--- config.mk ---
export PLATFORM = asap7
export DESIGN_NAME = bus_arbiter
export DESIGN_NICKNAME = d
export VERILOG_FILES = /design/src/rtl/bus_pkg.sv /design/src/rtl/bus_arb_pick.sv /design/src/rtl/bus_arbiter.sv
export SDC_FILE = /design/constraint.sdc
export NUM_CORES = 1
export LEC_CHECK = 0
export ABC_AREA = 1
export BUFFER_PORTS_ARGS = -buffer_cell BUFx2_ASAP7_75t_R
export CAP_MARGIN = 10
export CELL_PAD_IN_SITES_DETAIL_PLACEMENT = 0
export CELL_PAD_IN_SITES_GLOBAL_PLACEMENT = 1
export CORE_AREA = 3 3 17.5 17.7
export CORNER = TC
export CTS_BUF_LIST = BUFx4_ASAP7_75t_R BUFx8_ASAP7_75t_R BUFx16f_ASAP7_75t_R
export CTS_CLUSTER_DIAMETER = 30
export DETAILED_ROUTE_END_ITERATION = 10
export DIE_AREA = 0 0 20.5 20.7
export PLACE_DENSITY = 0.92
export RECOVER_POWER = 25
export SYNTH_ARGS = -nofsm -noshare
export SYNTH_HDL_FRONTEND = slang
export SYNTH_SLANG_ARGS = --single-unit
--- constraint.sdc ---
# times in ps, capacitances in fF
create_clock -name clk -period 520 [get_ports clk]
set_input_delay 26 -clock clk [delete_from_list [all_inputs] [get_ports clk]]
set_output_delay 26 -clock clk [all_outputs]
set_load 3 [all_outputs]
--- src/rtl/bus_pkg.sv ---
// Shared definitions for the three-way bus arbiter: owner codes, FSM states,
// default bus widths and the starvation-counter increment helper.
package bus_pkg;

    localparam int BUS_ADR_W = 20;
    localparam int BUS_DAT_W = 16;
    localparam int CNT_W     = 4;

    localparam logic [1:0] GNT_NONE = 2'd0;
    localparam logic [1:0] GNT_EU   = 2'd1;
    localparam logic [1:0] GNT_PF   = 2'd2;
    localparam logic [1:0] GNT_DM   = 2'd3;

    typedef enum logic [1:0] {
        IDLE  = 2'd0,
        ISSUE = 2'd1,
        DONE  = 2'd2
    } state_t;

    function automatic logic [CNT_W-1:0] sat_inc(input logic [CNT_W-1:0] v,
                                                 input logic [CNT_W-1:0] lim);
        if (v >= lim) begin
            return lim;
        end else begin
            return v + 4'd1;
        end
    endfunction

endpackage

--- src/rtl/bus_arb_pick.sv ---
// Combinational winner select: promoted DM, promoted PF, then EU > PF > DM.
// An active EU lock restricts the choice to EU and suppresses promotion.
module bus_arb_pick
    import bus_pkg::*;
(
    input  logic [2:0] i_req,
    input  logic       i_pf_starve,
    input  logic       i_dm_starve,
    input  logic       i_lock,
    output logic [1:0] o_gnt
);

    // Priority resolution; DM wins a double promotion since it has waited longest.
    always_comb begin
        o_gnt = GNT_NONE;
        if (i_lock) begin
            if (i_req[0]) begin
                o_gnt = GNT_EU;
            end else begin
                o_gnt = GNT_NONE;
            end
        end else if (i_dm_starve && i_req[2]) begin
            o_gnt = GNT_DM;
        end else if (i_pf_starve && i_req[1]) begin
            o_gnt = GNT_PF;
        end else if (i_req[0]) begin
            o_gnt = GNT_EU;
        end else if (i_req[1]) begin
            o_gnt = GNT_PF;
        end else if (i_req[2]) begin
            o_gnt = GNT_DM;
        end else begin
            o_gnt = GNT_NONE;
        end
    end

endmodule

--- src/rtl/bus_arbiter.sv ---
// Shares one bus transaction engine between EU, PF and DM requesters.
// Optional atomic EU lock (eu_lock port) when BUS_ARBITER_LOCK_EN is defined.
module bus_arbiter
    import bus_pkg::*;
#(
    parameter int ADR_W        = BUS_ADR_W,
    parameter int DAT_W        = BUS_DAT_W,
    parameter int STARVE_LIMIT = 4
) (
    input  logic             clk,
    input  logic             rst_n,
`ifdef BUS_ARBITER_LOCK_EN
    input  logic             eu_lock,
`endif
    input  logic             eu_req,
    input  logic             pf_req,
    input  logic             dm_req,
    input  logic             eu_rw,
    input  logic             pf_rw,
    input  logic             dm_rw,
    input  logic [ADR_W-1:0] eu_adr,
    input  logic [ADR_W-1:0] pf_adr,
    input  logic [ADR_W-1:0] dm_adr,
    input  logic [DAT_W-1:0] eu_dtw,
    input  logic [DAT_W-1:0] pf_dtw,
    input  logic [DAT_W-1:0] dm_dtw,
    output logic             eu_ack,
    output logic             pf_ack,
    output logic             dm_ack,
    output logic [DAT_W-1:0] eu_dtr,
    output logic [DAT_W-1:0] pf_dtr,
    output logic [DAT_W-1:0] dm_dtr,
    output logic             bus_req,
    output logic             bus_rw,
    output logic [ADR_W-1:0] bus_adr,
    output logic [DAT_W-1:0] bus_dtw,
    input  logic             bus_ack,
    input  logic [DAT_W-1:0] bus_dtr,
    output logic [1:0]       gnt
);

    localparam logic [CNT_W-1:0] LIM = 4'(STARVE_LIMIT);

    state_t             r_state;
    state_t             w_next;
    logic [1:0]         r_gnt;
    logic [1:0]         w_win;
    logic [CNT_W-1:0]   r_pf_cnt;
    logic [CNT_W-1:0]   r_dm_cnt;
    logic               w_lock;
    logic               w_pf_starve;
    logic               w_dm_starve;
    logic               w_rw;
    logic [ADR_W-1:0]   w_adr;
    logic [DAT_W-1:0]   w_dtw;
    logic               r_eu_ack, r_pf_ack, r_dm_ack;
    logic [DAT_W-1:0]   r_eu_dtr, r_pf_dtr, r_dm_dtr;
    logic               r_bus_req, r_bus_rw;
    logic [ADR_W-1:0]   r_bus_adr;
    logic [DAT_W-1:0]   r_bus_dtw;

    assign w_pf_starve = (r_pf_cnt >= LIM);
    assign w_dm_starve = (r_dm_cnt >= LIM);

`ifdef BUS_ARBITER_LOCK_EN
    logic r_lock;

    assign w_lock = r_lock & eu_lock & eu_req;

    // Lock is armed by EU's completion and released by the first IDLE that does not honour it.
    always_ff @(posedge clk or negedge rst_n) begin
        if (!rst_n) begin
            r_lock <= 1'b0;
        end else if (r_state == DONE && r_gnt == GNT_EU) begin
            r_lock <= eu_lock;
        end else if (r_state == IDLE && !w_lock) begin
            r_lock <= 1'b0;
        end else begin
            r_lock <= r_lock;
        end
    end
`else
    assign w_lock = 1'b0;
`endif

    bus_arb_pick u_pick (
        .i_req       ({dm_req, pf_req, eu_req}),
        .i_pf_starve (w_pf_starve),
        .i_dm_starve (w_dm_starve),
        .i_lock      (w_lock),
        .o_gnt       (w_win)
    );

    // Request fields of the IDLE winner.
    always_comb begin
        w_rw  = eu_rw;
        w_adr = eu_adr;
        w_dtw = eu_dtw;
        case (w_win)
            GNT_PF: begin
                w_rw  = pf_rw;
                w_adr = pf_adr;
                w_dtw = pf_dtw;
            end
            GNT_DM: begin
                w_rw  = dm_rw;
                w_adr = dm_adr;
                w_dtw = dm_dtw;
            end
            default: begin
                w_rw  = eu_rw;
                w_adr = eu_adr;
                w_dtw = eu_dtw;
            end
        endcase
    end

    // State register.
    always_ff @(posedge clk or negedge rst_n) begin
        if (!rst_n) begin
            r_state <= IDLE;
        end else begin
            r_state <= w_next;
        end
    end

    // Next-state logic; bus_ack only matters while a transaction is issued.
    always_comb begin
        w_next = IDLE;
        case (r_state)
            IDLE:    w_next = (w_win != GNT_NONE) ? ISSUE : IDLE;
            ISSUE:   w_next = bus_ack ? DONE : ISSUE;
            DONE:    w_next = IDLE;
            default: w_next = IDLE;
        endcase
    end

    // Starvation counters: updated only at IDLE evaluations, saturating at the limit.
    always_ff @(posedge clk or negedge rst_n) begin
        if (!rst_n) begin
            r_pf_cnt <= 4'd0;
            r_dm_cnt <= 4'd0;
        end else if (r_state == IDLE) begin
            r_pf_cnt <= (!pf_req || w_win == GNT_PF) ? 4'd0 : sat_inc(r_pf_cnt, LIM);
            r_dm_cnt <= (!dm_req || w_win == GNT_DM) ? 4'd0 : sat_inc(r_dm_cnt, LIM);
        end else begin
            r_pf_cnt <= r_pf_cnt;
            r_dm_cnt <= r_dm_cnt;
        end
    end

    // Registered outputs: ack and read data land together in the DONE cycle.
    always_ff @(posedge clk or negedge rst_n) begin
        if (!rst_n) begin
            r_gnt     <= GNT_NONE;
            r_bus_req <= 1'b0;
            r_bus_rw  <= 1'b0;
            r_bus_adr <= '0;
            r_bus_dtw <= '0;
            r_eu_ack  <= 1'b0;
            r_pf_ack  <= 1'b0;
            r_dm_ack  <= 1'b0;
            r_eu_dtr  <= '0;
            r_pf_dtr  <= '0;
            r_dm_dtr  <= '0;
        end else begin
            r_eu_ack <= 1'b0;
            r_pf_ack <= 1'b0;
            r_dm_ack <= 1'b0;
            case (r_state)
                IDLE: begin
                    if (w_win != GNT_NONE) begin
                        r_gnt     <= w_win;
                        r_bus_req <= 1'b1;
                        r_bus_rw  <= w_rw;
                        r_bus_adr <= w_adr;
                        r_bus_dtw <= w_dtw;
                    end
                end
                ISSUE: begin
                    if (bus_ack) begin
                        r_bus_req <= 1'b0;
                        case (r_gnt)
                            GNT_EU: begin
                                r_eu_ack <= 1'b1;
                                r_eu_dtr <= bus_dtr;
                            end
                            GNT_PF: begin
                                r_pf_ack <= 1'b1;
                                r_pf_dtr <= bus_dtr;
                            end
                            GNT_DM: begin
                                r_dm_ack <= 1'b1;
                                r_dm_dtr <= bus_dtr;
                            end
                            default: ;
                        endcase
                    end
                end
                DONE: r_gnt <= GNT_NONE;
                default: begin
                    r_gnt     <= GNT_NONE;
                    r_bus_req <= 1'b0;
                end
            endcase
        end
    end

    assign gnt     = r_gnt;
    assign bus_req = r_bus_req;
    assign bus_rw  = r_bus_rw;
    assign bus_adr = r_bus_adr;
    assign bus_dtw = r_bus_dtw;
    assign eu_ack  = r_eu_ack;
    assign pf_ack  = r_pf_ack;
    assign dm_ack  = r_dm_ack;
    assign eu_dtr  = r_eu_dtr;
    assign pf_dtr  = r_pf_dtr;
    assign dm_dtr  = r_dm_dtr;

endmodule

== Word-level counts from Yosys, hierarchy flattened ==
Index checks and enable logic that the tools add are counted.

* Mux-type cells: 29
* $add $sub $neg: 2
* Bitwise gates (word level): 2
* $lt $le $gt $ge: 2
* Equal/unequal tests: 9
* Reduce and logical (&&, ||, !) cells: 14

{| class="wikitable"
|+ Operator list
! operator !! number
|-
| $pmux W20 S2 || 1
|-
| $pmux W16 S2 || 1
|-
| $mux W4 || 4
|-
| $mux W2 || 7
|-
| $mux W1 || 12
|-
| $reduce_and A3 Y1 || 4
|-
| $eq A2 B2 Y1 const B || 5
|-
| $add A4 B1 Y4 const B || 2
|-
| $ge A4 B3 Y1 const B || 2
|-
| $pmux W2 S2 || 2
|-
| $eq A2 B1 Y1 const B || 2
|-
| $ne A2 B2 Y1 const B || 2
|-
| $reduce_and A2 Y1 || 2
|-
| $pmux W1 S3 || 1
|-
| $logic_and A1 B1 Y1 || 2
|-
| $logic_not A1 Y1 || 2
|-
| $logic_not A2 Y1 || 1
|-
| $logic_or A1 B1 Y1 || 2
|-
| $not A1 Y1 || 2
|-
| $pmux W1 S2 || 1
|-
| $reduce_bool A2 Y1 || 1
|}

* Logic and storage cells: 72
* Input port bits: 133
* Flip-flop bits (word level): 101

== Logic depth before layout (Yosys ltp) ==
Gate-level depths: netlist (run 1).

* Depth in word-level cells: 8
* Depth in mapped cells: 9

== Hierarchy ==
Synthesis (run 1) repeated with hierarchy kept, for this count alone.

* Cell total of the unflattened synthesis: 572
* Area, all modules: 84.870 um^2

{| class="wikitable"
|+ Modules (own cells, without submodules)
! module !! sequential area each (um^2) !! cells an instance !! instances !! area an instance (um^2)
|-
| bus_arbiter || 37.529 || 560 || 1 || 83.806
|-
| bus_arb_pick || 0.000 || 12 || 1 || 1.064
|}

== Worst setup path before layout (run 1) ==
OpenSTA, ideal clock, no wires.

* Kind: register -> register
* Start: register r_dm_cnt[2]
* End: register r_bus_adr[14], in the netlist bus_adr[14]
* Setup time: 25.3 ps
* Data arrival time: 247.6 ps
* Cell stages (with the launch flop): 9
* Setup slack: 247.1 ps
* Clock period less this slack: 272.9 ps
* Path buffers: 2
* Path through: DFFASRHQNx1 > INVx2 > AOI22x1 > AOI21x1 > BUFx6f > NOR2x2 > BUFx6f > NOR2x1 > AOI21x1

* Word-level cells in the longest chain between the ends: 5
* Elaborated cells on any way between the ends: 8
* Those cells by class: order compare: 1; eq/ne: 2; mux: 2; reduce/logical: 3

{| class="wikitable"
|+ Ends and longest elaborated chain
! element !! line !! text
|-
| start: declaration || bus_arbiter.sv:49 || <nowiki>logic [CNT_W-1:0] r_dm_cnt;</nowiki>
|-
| start signal: assignment || bus_arbiter.sv:145 || <nowiki>r_dm_cnt <= (!dm_req || w_win == GNT_DM) ? 4'd0 : sat_inc(r_dm_cnt, LIM);</nowiki>
|-
| start signal: assignment || bus_arbiter.sv:148 || <nowiki>r_dm_cnt <= r_dm_cnt;</nowiki>
|-
| $ge A4 B3 Y1 * || bus_arbiter.sv:63 || <nowiki>assign w_dm_starve = (r_dm_cnt >= LIM);</nowiki>
|-
| $logic_and A1 B1 Y1 * || bus_arb_pick.sv:22 || <nowiki>end else if (i_dm_starve && i_req[2]) begin</nowiki>
|-
| $mux W2 * || bus_arb_pick.sv:22 ||
|-
| $eq A2 B2 Y1 / $reduce_bool A2 Y1 (equally long branches) || bus_arbiter.sv:99, bus_arbiter.sv:172 ||
|-
| $pmux W20 S2 / $reduce_and A2 Y1 (equally long branches) || -- ||
|-
| end signal: assignment || bus_arbiter.sv:176 || <nowiki>r_bus_adr <= w_adr;</nowiki>
|-
| end: declaration || bus_arbiter.sv:59 || <nowiki>logic [ADR_W-1:0] r_bus_adr;</nowiki>
|}

Mark *: on every way between the ends. The rest lies on a longest branch, timed or not.
A chain may end at the register's enable or synchronous reset.

== Worst setup path in the final report (run 1) ==
* Start: register r_dm_cnt[2]
* End: register r_bus_adr[10], in the netlist bus_adr[10]

Same word-level chain as after synthesis.

==> run_results.csv, run 1 <==
group,metric,value,unit
outcome,outcome,"complete, but fails checks",
outcome,violations,"slew limit",
cts,cts_sinks,99,
placement,dp_hpwl,1930,um
critical_path,critPathLaunchType,"register",
global_routing,grt_pass1_vias,6840,
synth,synth_area_leader_cell,"DFFASRHQNx1",
critical_path,path_class,"reg -> reg",
synth,synth_common_cells,"INVx1 (141), DFFASRHQNx1 (99), NOR2x1 (76), NOR3x1 (74), AO21x1 (48)",
critical_path,endpoint,"bus_adr[10]",
die,io_pins,224,
synth,synth_cells,629,
synth,yosysTopAreaCellShare,42.3,%
critical_path,reg2regPathDepth,7,
critical_path,r2r_slack,143,ps
sta,relSlewSlack,-10.4,%
cts,path_clk_slew,33,ps
die,initial_core_util,42.8,%
die,core-area,207,um2
synth,ys.flop_type,"DFFASRHQNx1",
die,die_area,424,um2
global_routing,grt_start_max_net_pins,72,
sta,setup_viol,0,
critical_path,crit_fanout,40,
synth,seq_area_frac_synth,42.3,%
die,die_w,20.5,um
sta,fmax,2.65,GHz
critical_path,endpoint_kind,"register",
routing,dr_wl_m3,1090,um
placement,portBuffers,223,
sta,worst_pin_slew,353,ps
final_layout,diodes,0,
sta,hold_violations,0,
synth,async_flop_share,100,%
power_and_ir_drop,power_leakage,77.9,nW
global_routing,grt_overflow,0,
sta,grt_setup_unrepaired,"no",
synth,synth_seq_cells,99,
routing,drc,0,
synth,yosysWarningCount,1,
placement,gp_congestion,0.538,
synth,synth_area_per_cell,0.141,um2
run,maxCapViolCount,0,
synth,synth_area_leaders,"DFFASRHQNx1 (42%), NOR3x1 (13%), NOR2x1 (7.5%)",
global_routing,grt_pass1_wl,3810,um
cts,cts_tree,"done",
hold_path,hp-class,"in -> reg",
cts,post-cts-setup-buffers,0,
die,die_h,20.7,um
critical_path,crit_path_top_delay_cell,"BUFx3",
sta,min_period_over_period,72.5,%
final_layout,fin_cells,1216,
routing,m2_length,804,um
routing,wirelength,2580,um
placement,dpl.cell_count,1027,
power_and_ir_drop,peakVddDrop,3.33,mV
die,rows,53,
cts,cts_max_path_buffers,2,
routing,viasPerCell,5.91,
routing,wl_per_cell,2.12,um
sta,drv_slew,72,
final_layout,syn2layout_area_growth,39.9,%
critical_path,path_cells,"INVx2 -> AOI22x1 -> AOI21x1 -> BUFx3 -> NOR3x1 -> AOI21x1 -> BUFx2",
critical_path,timing.rr.end,"bus_adr[10]",
global_routing,grtUsageTotal,7.18,%
critical_path,reg2reg_from,"r_dm_cnt[2]",
routing,ant_nets,0,
sta,skew,5.63,ps
routing,drtIter0Drc,147,
cts,root_buffer,"BUFx4",
synth,synth_area,88.7,um2
synth,netlist-cell-type-count,27,
critical_path,cpMostUsedCell,"AOI21x1",
final_layout,fin_nets,1238,
final_layout,drive_gt1_share,42.2,%
sta,fin_setup_tns,0,ps
critical_path,critical_path_arrival,429,ps
routing,route.vias.total,7187,
critical_path,crit_start,"r_dm_cnt[2]",
critical_path,max_stage_delay,90,ps
critical_path,cp.required,572,ps
routing,wl_m4,443,um
cts,clk_latency,68,ps
cts,htreeDepth,3,
synth,synth_most_common_cell,"INVx1",
routing,firstDrtPassIters,3,
power_and_ir_drop,powerDensity,12100,nW/um2
cts,cts_buffers,9,
sta,finalCriticalPeriod,377,ps
-- cell usage in the layout (no fill, tap or decap), types with 2 or more instances in the layout --
cell,count
NOR2x2,25
DFFASRHQNx1,99
AND3x1,4
NOR3x1,74
INVx1,141
NAND2x1,10
AO22x1,2
OA21x2,3
BUFx2,397
INVx5,2
AO21x1,48
OAI21x1,9
NAND2x2,2
NOR2x1,76
BUFx3,8
INVx2,4
TIEHIx1,99
AOI22x1,30
BUFx4,9
AND2x2,10
AOI21x1,47
-- flip-flops by register name, indices dropped and copies added (netlist names) --
name      count
r_pf_cnt      3
bus_adr      20
pf_ack        1
gnt           2
r_state       2
bus_rw        1
bus_req       1
dm_ack        1
pf_dtr       16
dm_dtr       16
eu_dtr       16
bus_dtw      16
r_dm_cnt      3
eu_ack        1
-- worst min path at each step --
stage               startpoint           to  slack (ps)  depth (start not counted)
floorplan                rst_n   bus_adr[0]           5                          0
global placement     pf_adr[8]   bus_adr[8]          51                          3
detailed placement   pf_adr[8]   bus_adr[8]          51                          3
CTS                 eu_dtw[15]  bus_dtw[15]           2                          5
global route        eu_adr[16]  bus_adr[16]           2                          5
finish                  dm_req  r_dm_cnt[0]           6                          5
-- stage by stage --
step / total power [mW] / area (um2) / hold slack [ps] / utilization, % / worst slack (ps)
2_1_floorplan: 1.10 / 93.0 / 4.84 / - / 247
3_3_place_gp: 1.28 / 109 / 51.0 / 52.8 / 166
3_5_place_dp: 1.29 / 109 / 51.2 / 52.8 / 160
4_1_cts: 1.51 / 124 / 2.04 / 59.9 / 142
5_1_grt: 1.56 / 124 / 2.17 / 59.9 / 119
6_report: 1.50 / 124 / 5.57 / 59.9 / 143
-- critical path, delay by kind of cell (launching register included) --
kind	cells	cell delay, ps
simple gates	1	46
flops	1	85
buf+inv	3	138
compound gates	3	69
-- area by class of cell --
type | count | area [um2]
Clock inverter | 7 | 1.20
Inverter | 146 | 6.47
Tie cell | 99 | 4.33
Fill cell | 1102 | 83.0
Multi-Input combinational cell | 344 | 40.8
Clock buffer | 9 | 0.919
Tap cell | 106 | 3.09
Timing Repair Buffer | 406 | 29.8
Sequential cell | 99 | 37.5
-- cells by family after synthesis --
family                 count (synthesis)  synth area share, %
AND/OR/NAND/NOR                      202                 27.8
buffers and inverters                185                 11.7
AO/OA/AOI/OAI                        142                 18.2
flip-flops                            99                 42.3
other                                  1               0.0493
-- power by group --
| group | switching, mW | leakage [nW] | internal [mW] |
|---|---|---|---|
| Clock | 0.0896 | 2.14 | 0.0416 |
| Sequential | 0.0661 | 17.6 | 0.391 |
| Combinational | 0.518 | 58.1 | 0.392 |
| Total | 0.674 | 77.9 | 0.824 |
-- per-layer routing --
layer	global-route usage, %	up-vias
M1	-	2813
M2	13.6	3756
M3	12.9	459
M4	5.16	157
M5	4.03	2
M6	0	0
M7	0	-
-- what timing repair did --
item,in CTS,in global routing
hold buffers,173,0
gates resized for setup,0,0
hold endpoints to repair,115,0
setup endpoints to repair,0,0
(Power assumes the default switching activity.)
==> run 2, diff against run 1 <==
--- a/config.mk
+++ b/config.mk
@@ -10,13 +10,13 @@
 export CAP_MARGIN = 10
 export CELL_PAD_IN_SITES_DETAIL_PLACEMENT = 0
 export CELL_PAD_IN_SITES_GLOBAL_PLACEMENT = 1
-export CORE_AREA = 3 3 17.5 17.7
+export CORE_AREA = 3 3 18.6 18.8
 export CORNER = TC
 export CTS_BUF_LIST = BUFx4_ASAP7_75t_R BUFx8_ASAP7_75t_R BUFx16f_ASAP7_75t_R
 export CTS_CLUSTER_DIAMETER = 30
 export DETAILED_ROUTE_END_ITERATION = 10
-export DIE_AREA = 0 0 20.5 20.7
-export PLACE_DENSITY = 0.92
+export DIE_AREA = 0 0 21.6 21.8
+export PLACE_DENSITY = 0.85
 export RECOVER_POWER = 25
 export SYNTH_ARGS = -nofsm -noshare
 export SYNTH_HDL_FRONTEND = slang
==> constraint.sdc (replaced) <==
# times in ps, capacitances in fF
create_clock -name clk -period 335 [get_ports clk]
set_input_delay 16.75 -clock clk [delete_from_list [all_inputs] [get_ports clk]]
set_output_delay 16.75 -clock clk [all_outputs]
set_load 3 [all_outputs]
==> run 2 against run 1 <==
- the flow now finishes without violations
- die area increased by 11%
- critical path depth increased by 3
- sequential power increased by 55%
- global-route usage decreased by 0.47 points
- clock skew increased by 0.65 ps
- clock power increased by 55%
- combinational power increased by 64%
==> run_results.csv, run 2 (synthesized netlist as in run 1, its figures left out) <==
group,metric,value,unit
routing,wl_per_cell,2.07,um
die,die_w,21.6,um
power_and_ir_drop,powerDensity,18300,nW/um2
global_routing,grt_start_max_net_pins,64,
critical_path,reg2reg_from,"r_pf_cnt[2]",
outcome,outcome,"finished, final reports clean",
sta,fmax,3.11,GHz
cts,cts_tree,"done",
hold_path,hp-class,"in -> reg",
sta,fin_setup_tns,0,ps
routing,ant_nets,0,
final_layout,diodes,0,
critical_path,critPathLaunchType,"register",
routing,dr_wl_m3,1100,um
sta,hold_violations,0,
critical_path,max_stage_delay,76,ps
cts,cts_max_path_buffers,2,
sta,setup_viol,0,
placement,dp_hpwl,2020,um
placement,gp_congestion,0.511,
sta,grt_setup_unrepaired,"no",
global_routing,grt_pass1_vias,7105,
critical_path,cpMostUsedCell,"NOR2x2",
routing,wl_m4,482,um
critical_path,crit_start,"r_pf_cnt[2]",
placement,portBuffers,223,
routing,firstDrtPassIters,4,
critical_path,crit_fanout,23,
routing,drc,0,
die,io_pins,224,
final_layout,fin_nets,1320,
sta,relSlewSlack,10.8,%
hold_path,min_from,"dm_adr[15]",
run,maxCapViolCount,0,
final_layout,layout_commonest_cell,"BUFx2",
final_layout,largest_reg_flops,20,
placement,dpl.cell_count,1041,
critical_path,crit_path_top_delay_cell,"DFFASRHQNx1",
die,initial_core_util,37.1,%
final_layout,syn2layout_area_growth,47.9,%
global_routing,grt_overflow,0,
global_routing,grt_pass1_wl,3970,um
die,die_area,471,um2
routing,drtIter0Drc,116,
critical_path,cp.required,388,ps
routing,route.vias.total,7487,
die,rows,57,
final_layout,drive_gt1_share,46.1,%
die,core-area,239,um2
sta,drv_slew,0,
routing,wirelength,2710,um
cts,htreeDepth,3,
critical_path,path_class,"reg -> reg",
final_layout,fillers,1284,
power_and_ir_drop,power_leakage,85.7,nW
sta,skew,6.28,ps
sta,worst_pin_slew,286,ps
critical_path,critical_path_arrival,375,ps
final_layout,layout_common_cells,"BUFx2 (470), INVx1 (141), DFFASRHQNx1 (99), TIEHIx1 (99), NOR2x1 (76)",
sta,finalCriticalPeriod,322,ps
cts,path_clk_slew,34,ps
final_layout,multi_input_area,40.8,um2
cts,root_buffer,"BUFx4",
power_and_ir_drop,peakVddDrop,6.69,mV
cts,cts_buffers,9,
sta,min_period_over_period,96.1,%
cts,clk_latency,69,ps
routing,viasPerCell,5.73,
critical_path,path_cells,"INVx2 -> AOI21x1 -> NOR2x2 -> NOR2x2 -> NOR2x2 -> BUFx6f -> NOR2x2 -> AOI21x1 -> BUFx2 -> BUFx2",
routing,m2_length,872,um
final_layout,fin_cells,1306,
final_layout,seqCellArea,37.5,um2
die,die_h,21.8,um
cts,cts_sinks,99,
cts,cts_resized,0,
global_routing,grtUsageTotal,6.71,%
critical_path,endpoint_kind,"register",
-- run 2: per-stage QoR --
stage	hold slack (ps)	area (um2)	power [mW]	setup WS, ps	util (%)
after CTS	-5.76	129	2.40	12.8	53.8
after floorplan	-4.41	93.0	1.71	62.1	-
after global routing	0.300	131	2.52	2.71	54.8
after detailed placement	35.7	111	2.02	34.9	46.3
after global placement	36.1	111	2.01	41.8	46.3
final	1.59	131	2.41	13.0	54.8
-- run 2: final timing paths --
check	endpoint	slack (ps)	depth (start not counted)
worst max-delay path	bus_dtw[11]	13	10
worst min-delay path	bus_adr[15]	2	6
worst max register to register	bus_dtw[11]	13	10
worst min register to register	bus_req	56	1
max in group asynchronous	bus_adr[1]	208	5
min in group asynchronous	eu_dtr[10]	27	5
-- run 2: area by class of cell --
cell class                      instances  area share, %
Clock buffer                            9          0.700
Clock inverter                          7           1.07
Inverter                              146           4.93
Multi-Input combinational cell        344           31.1
Sequential cell                        99           28.6
Tap cell                              114           2.53
Tie cell                               99           3.30
Timing Repair Buffer                  488           27.8
-- run 2: critical path: cells and delay by family, from the launching register on --
| family | cells | cell delay [ps] |
|---|---|---|
| buffers and inverters | 4 | 95 |
| AOI/OAI and AO/OA | 2 | 31 |
| and+or+nand+nor | 4 | 79 |
| DFF | 1 | 76 |
-- run 2: per-layer routing --
metal | global-route usage (%) | up-vias | share of wire (%)
M1 | - | 2977 | -
M2 | 13.0 | 3908 | 32
M3 | 11.3 | 455 | 41
M4 | 5.31 | 143 | 18
M5 | 3.96 | 2 | 9.3
M6 | 0 | 2 | 0
M7 | 0 | - | 0
-- run 2: where the power goes --
group          internal, mW  total, mW  leakage, nW  switching, mW
combinational         0.666       1.49         66.0          0.827
clock                0.0645      0.203         2.11          0.139
sequential            0.606      0.709         17.6          0.103
-- run 2: repair_timing --
action                                  in CTS  in global routing
setup buffers                                0                  3
hold endpoints to repair                   128                 33
endpoints found under the setup margin       0                  2
hold buffers                               213                 33
==> run 3, diff against run 2 <==
--- a/config.mk
+++ b/config.mk
@@ -10,14 +10,16 @@
 export CAP_MARGIN = 10
 export CELL_PAD_IN_SITES_DETAIL_PLACEMENT = 0
 export CELL_PAD_IN_SITES_GLOBAL_PLACEMENT = 1
-export CORE_AREA = 3 3 18.6 18.8
+export CORE_AREA = 2 2 17.3 17.5
 export CORNER = TC
 export CTS_BUF_LIST = BUFx4_ASAP7_75t_R BUFx8_ASAP7_75t_R BUFx16f_ASAP7_75t_R
 export CTS_CLUSTER_DIAMETER = 30
 export DETAILED_ROUTE_END_ITERATION = 10
-export DIE_AREA = 0 0 21.6 21.8
+export DIE_AREA = 0 0 19.3 19.5
 export PLACE_DENSITY = 0.85
 export RECOVER_POWER = 25
 export SYNTH_ARGS = -nofsm -noshare
 export SYNTH_HDL_FRONTEND = slang
+export SYNTH_HIERARCHICAL = 1
+export SYNTH_MINIMUM_KEEP_SIZE = 0
 export SYNTH_SLANG_ARGS = --single-unit
==> run 3 against run 2 <==
- flip-flop and latch count unchanged
- critical path depth grew 1
- core utilization up 1.6 points
- critical endpoint is now bus_adr[12]
- via count grew 3.1%
- sequential power down 6.5%
- non-clock buffer count up 48
==> run_results.csv, run 3 <==
group,metric,value,unit
outcome,outcome,"finished, final reports clean",
final_layout,final_util,56.4,%
routing,drtIter0Drc,185,
cts,path_clk_slew,30,ps
sta,worst_pin_slew,223,ps
global_routing,grt_start_max_net_pins,49,
hold_path,min_from,"dm_dtw[7]",
global_routing,grt_pass1_wl,3620,um
run,maxCapViolCount,0,
final_layout,seqCellArea,37.5,um2
routing,viasPerCell,5.94,
cts,htreeDepth,3,
cts,root_buffer,"BUFx4",
synth,synth_area_leader_cell,"DFFASRHQNx1",
routing,firstDrtPassIters,3,
die,io_pins,224,
placement,portBuffers,223,
cts,clk_latency,67,ps
die,core-area,230,um2
die,die_area,376,um2
synth,synth_most_common_cell,"INVx1",
routing,drc,0,
critical_path,reg2reg_from,"r_dm_cnt[2]",
routing,route.vias.total,7722,
synth,seq_area_frac_synth,44.2,%
sta,relSlewSlack,30.3,%
final_layout,largest_reg_flops,20,
synth,synth_common_cells,"INVx1 (101), DFFASRHQNx1 (99), AOI21x1 (76), OAI21x1 (53), NAND2x1 (49)",
hold_path,whs_endpoint,"bus_dtw[7]",
die,die_w,19.3,um
synth,ys.flop_type,"DFFASRHQNx1",
hold_path,min_delay_path_depth,5,
sta,setup_viol,0,
synth,yosysWarningCount,33,
routing,wirelength,2560,um
power_and_ir_drop,power_leakage,95.3,nW
placement,dpl.cell_count,990,
cts,cts_tree,"done",
synth,yosysTopAreaCellShare,44.2,%
synth,synth_area_leaders,"DFFASRHQNx1 (44%), AOI21x1 (10%), OAI21x1 (7.3%)",
power_and_ir_drop,peakVddDrop,4.47,mV
hold_path,hp-class,"in -> reg",
cts,cts_buffers,9,
sta,fin_ws,13.1,ps
final_layout,layout_commonest_cell,"BUFx2",
power_and_ir_drop,powerDensity,15800,nW/um2
final_layout,multi_input_area,37.8,um2
sta,fmax,3.11,GHz
critical_path,r2r_slack,13,ps
critical_path,critical_path_arrival,373,ps
sta,finalCriticalPeriod,322,ps
routing,wl_per_cell,1.97,um
cts,cts_sinks,99,
final_layout,syn2layout_area_growth,53.0,%
sta,min_period_over_period,96.1,%
cts,cts_max_path_buffers,2,
critical_path,critPathLaunchType,"register",
critical_path,cp.required,386,ps
critical_path,path_class,"reg -> reg",
global_routing,grt_pass1_vias,6747,
final_layout,drive_gt1_share,52.1,%
synth,synth_cells,572,
placement,gp_congestion,0.547,
die,die_h,19.5,um
sta,skew,5.15,ps
sta,fin_setup_tns,0,ps
die,initial_core_util,36.9,%
final_layout,fillers,1125,
global_routing,grtUsageTotal,7.51,%
global_routing,grt_overflow,0,
synth,async_flop_share,100,%
placement,post-place-ws,17.4,ps
sta,grt_setup_unrepaired,"no",
sta,drv_slew,0,
sta,hold_violations,0,
critical_path,endpoint_kind,"register",
routing,ant_nets,0,
synth,synth_area,84.9,um2
synth,synth_seq_cells,99,
final_layout,fin_cells,1299,
critical_path,timing.rr.end,"bus_adr[12]",
final_layout,fin_nets,1315,
critical_path,crit_fanout,10,
synth,netlist-cell-type-count,25,
final_layout,layout_common_cells,"BUFx2 (514), INVx1 (101), DFFASRHQNx1 (99), TIEHIx1 (99), AOI21x1 (76)",
critical_path,reg2regPathDepth,11,
placement,dp_hpwl,1720,um
synth,synth_area_per_cell,0.148,um2
final_layout,diodes,0,
die,rows,56,
[run 3: cell count changes in the layout (fill, tap and decap cells not counted), moves of 7 or more]
cell | previous run | this run
AOI22x1 | 30 | 37
NAND3x1 | 0 | 32
NOR2x2 | 25 | 2
INVx1 | 141 | 101
AND2x2 | 10 | 44
NOR2x1 | 76 | 10
AO21x1 | 48 | 8
OAI21x1 | 9 | 53
AOI21x1 | 47 | 76
NOR3x1 | 74 | 0
BUFx2 | 470 | 514
NAND2x1 | 10 | 49
[run 3: area by class of cell]
class | count | share of cell area, %
clock buffers | 11 | 0.921
clock inverters | 5 | 0.348
inverters | 109 | 3.78
multi-input cells | 326 | 29.1
flip-flops and latches | 99 | 28.9
well taps | 112 | 2.52
tie cells | 101 | 3.40
repair buffers | 536 | 31.0
[run 3: worst max path at each step]
stage | to | from | cells after the start
after CTS | bus_dtw[9] | r_dm_cnt[2] | 11
after global placement | bus_adr[9] | r_dm_cnt[2] | 10
after detailed placement | bus_adr[2] | r_dm_cnt[2] | 10
final | bus_adr[12] | r_dm_cnt[2] | 11
after global routing | bus_adr[12] | r_dm_cnt[2] | 11
after floorplan | bus_adr[10] | r_dm_cnt[2] | 9
[run 3: where the power goes]
part	switching [mW]	internal, mW	total (mW)
clock network	0.123	0.0717	0.195
logic	0.680	0.510	1.19
registers	0.0957	0.567	0.663
[run 3: cell families (layout without fill, tap and decap cells)]
logic type / after synthesis / in the layout / share of synthesized area, %
and+or+nand+nor: 144 / 144 / 18.6
other: 2 / 101 / 0.103
DFF: 99 / 99 / 44.2
AOI/OAI and AO/OA: 182 / 182 / 26.0
buffers and inverters: 145 / 661 / 11.1
[run 3: layer usage]
metal | vias to the layer above | GRT usage (%) | routed length, um
M7 | - | 0 | 0
M6 | 0 | 0 | 0
M5 | 0 | 3.80 | 192
M4 | 153 | 4.07 | 301
M3 | 518 | 14.7 | 1270
M2 | 4107 | 14.5 | 793
M1 | 2944 | - | -
[run 3: critical path, cell delays in order (launching register included)]
cell,delay [ps]
DFFASRHQNx1,70
INVx1,23
AOI21x1,12
AND2x2,21
AOI21x1,22
NOR2x1,14
INVx1,17
NAND2x2,24
BUFx3,37
AND2x2,26
AOI21x1,13
BUFx2,21
[run 3: timing repair]
item                                    4_1_cts  5_1_grt
gates resized for setup                       0        6
hold buffers                                203       86
endpoints found under the hold margin       138       37
setup buffers                                 0        4
endpoints found under the setup margin        0       33
[run 3: stage by stage]
| stage | instance area [um2] | total power [mW] | hold WS, ps |
|---|---|---|---|
| 2_1_floorplan | 89.2 | 1.47 | -4.41 |
| 3_3_place_gp | 107 | 1.71 | 41.2 |
| 3_5_place_dp | 107 | 1.72 | 41.5 |
| 4_1_cts | 123 | 2.02 | -22.8 |
| 5_1_grt | 130 | 2.13 | -0.394 |
| 6_report | 130 | 2.05 | 0.272 |
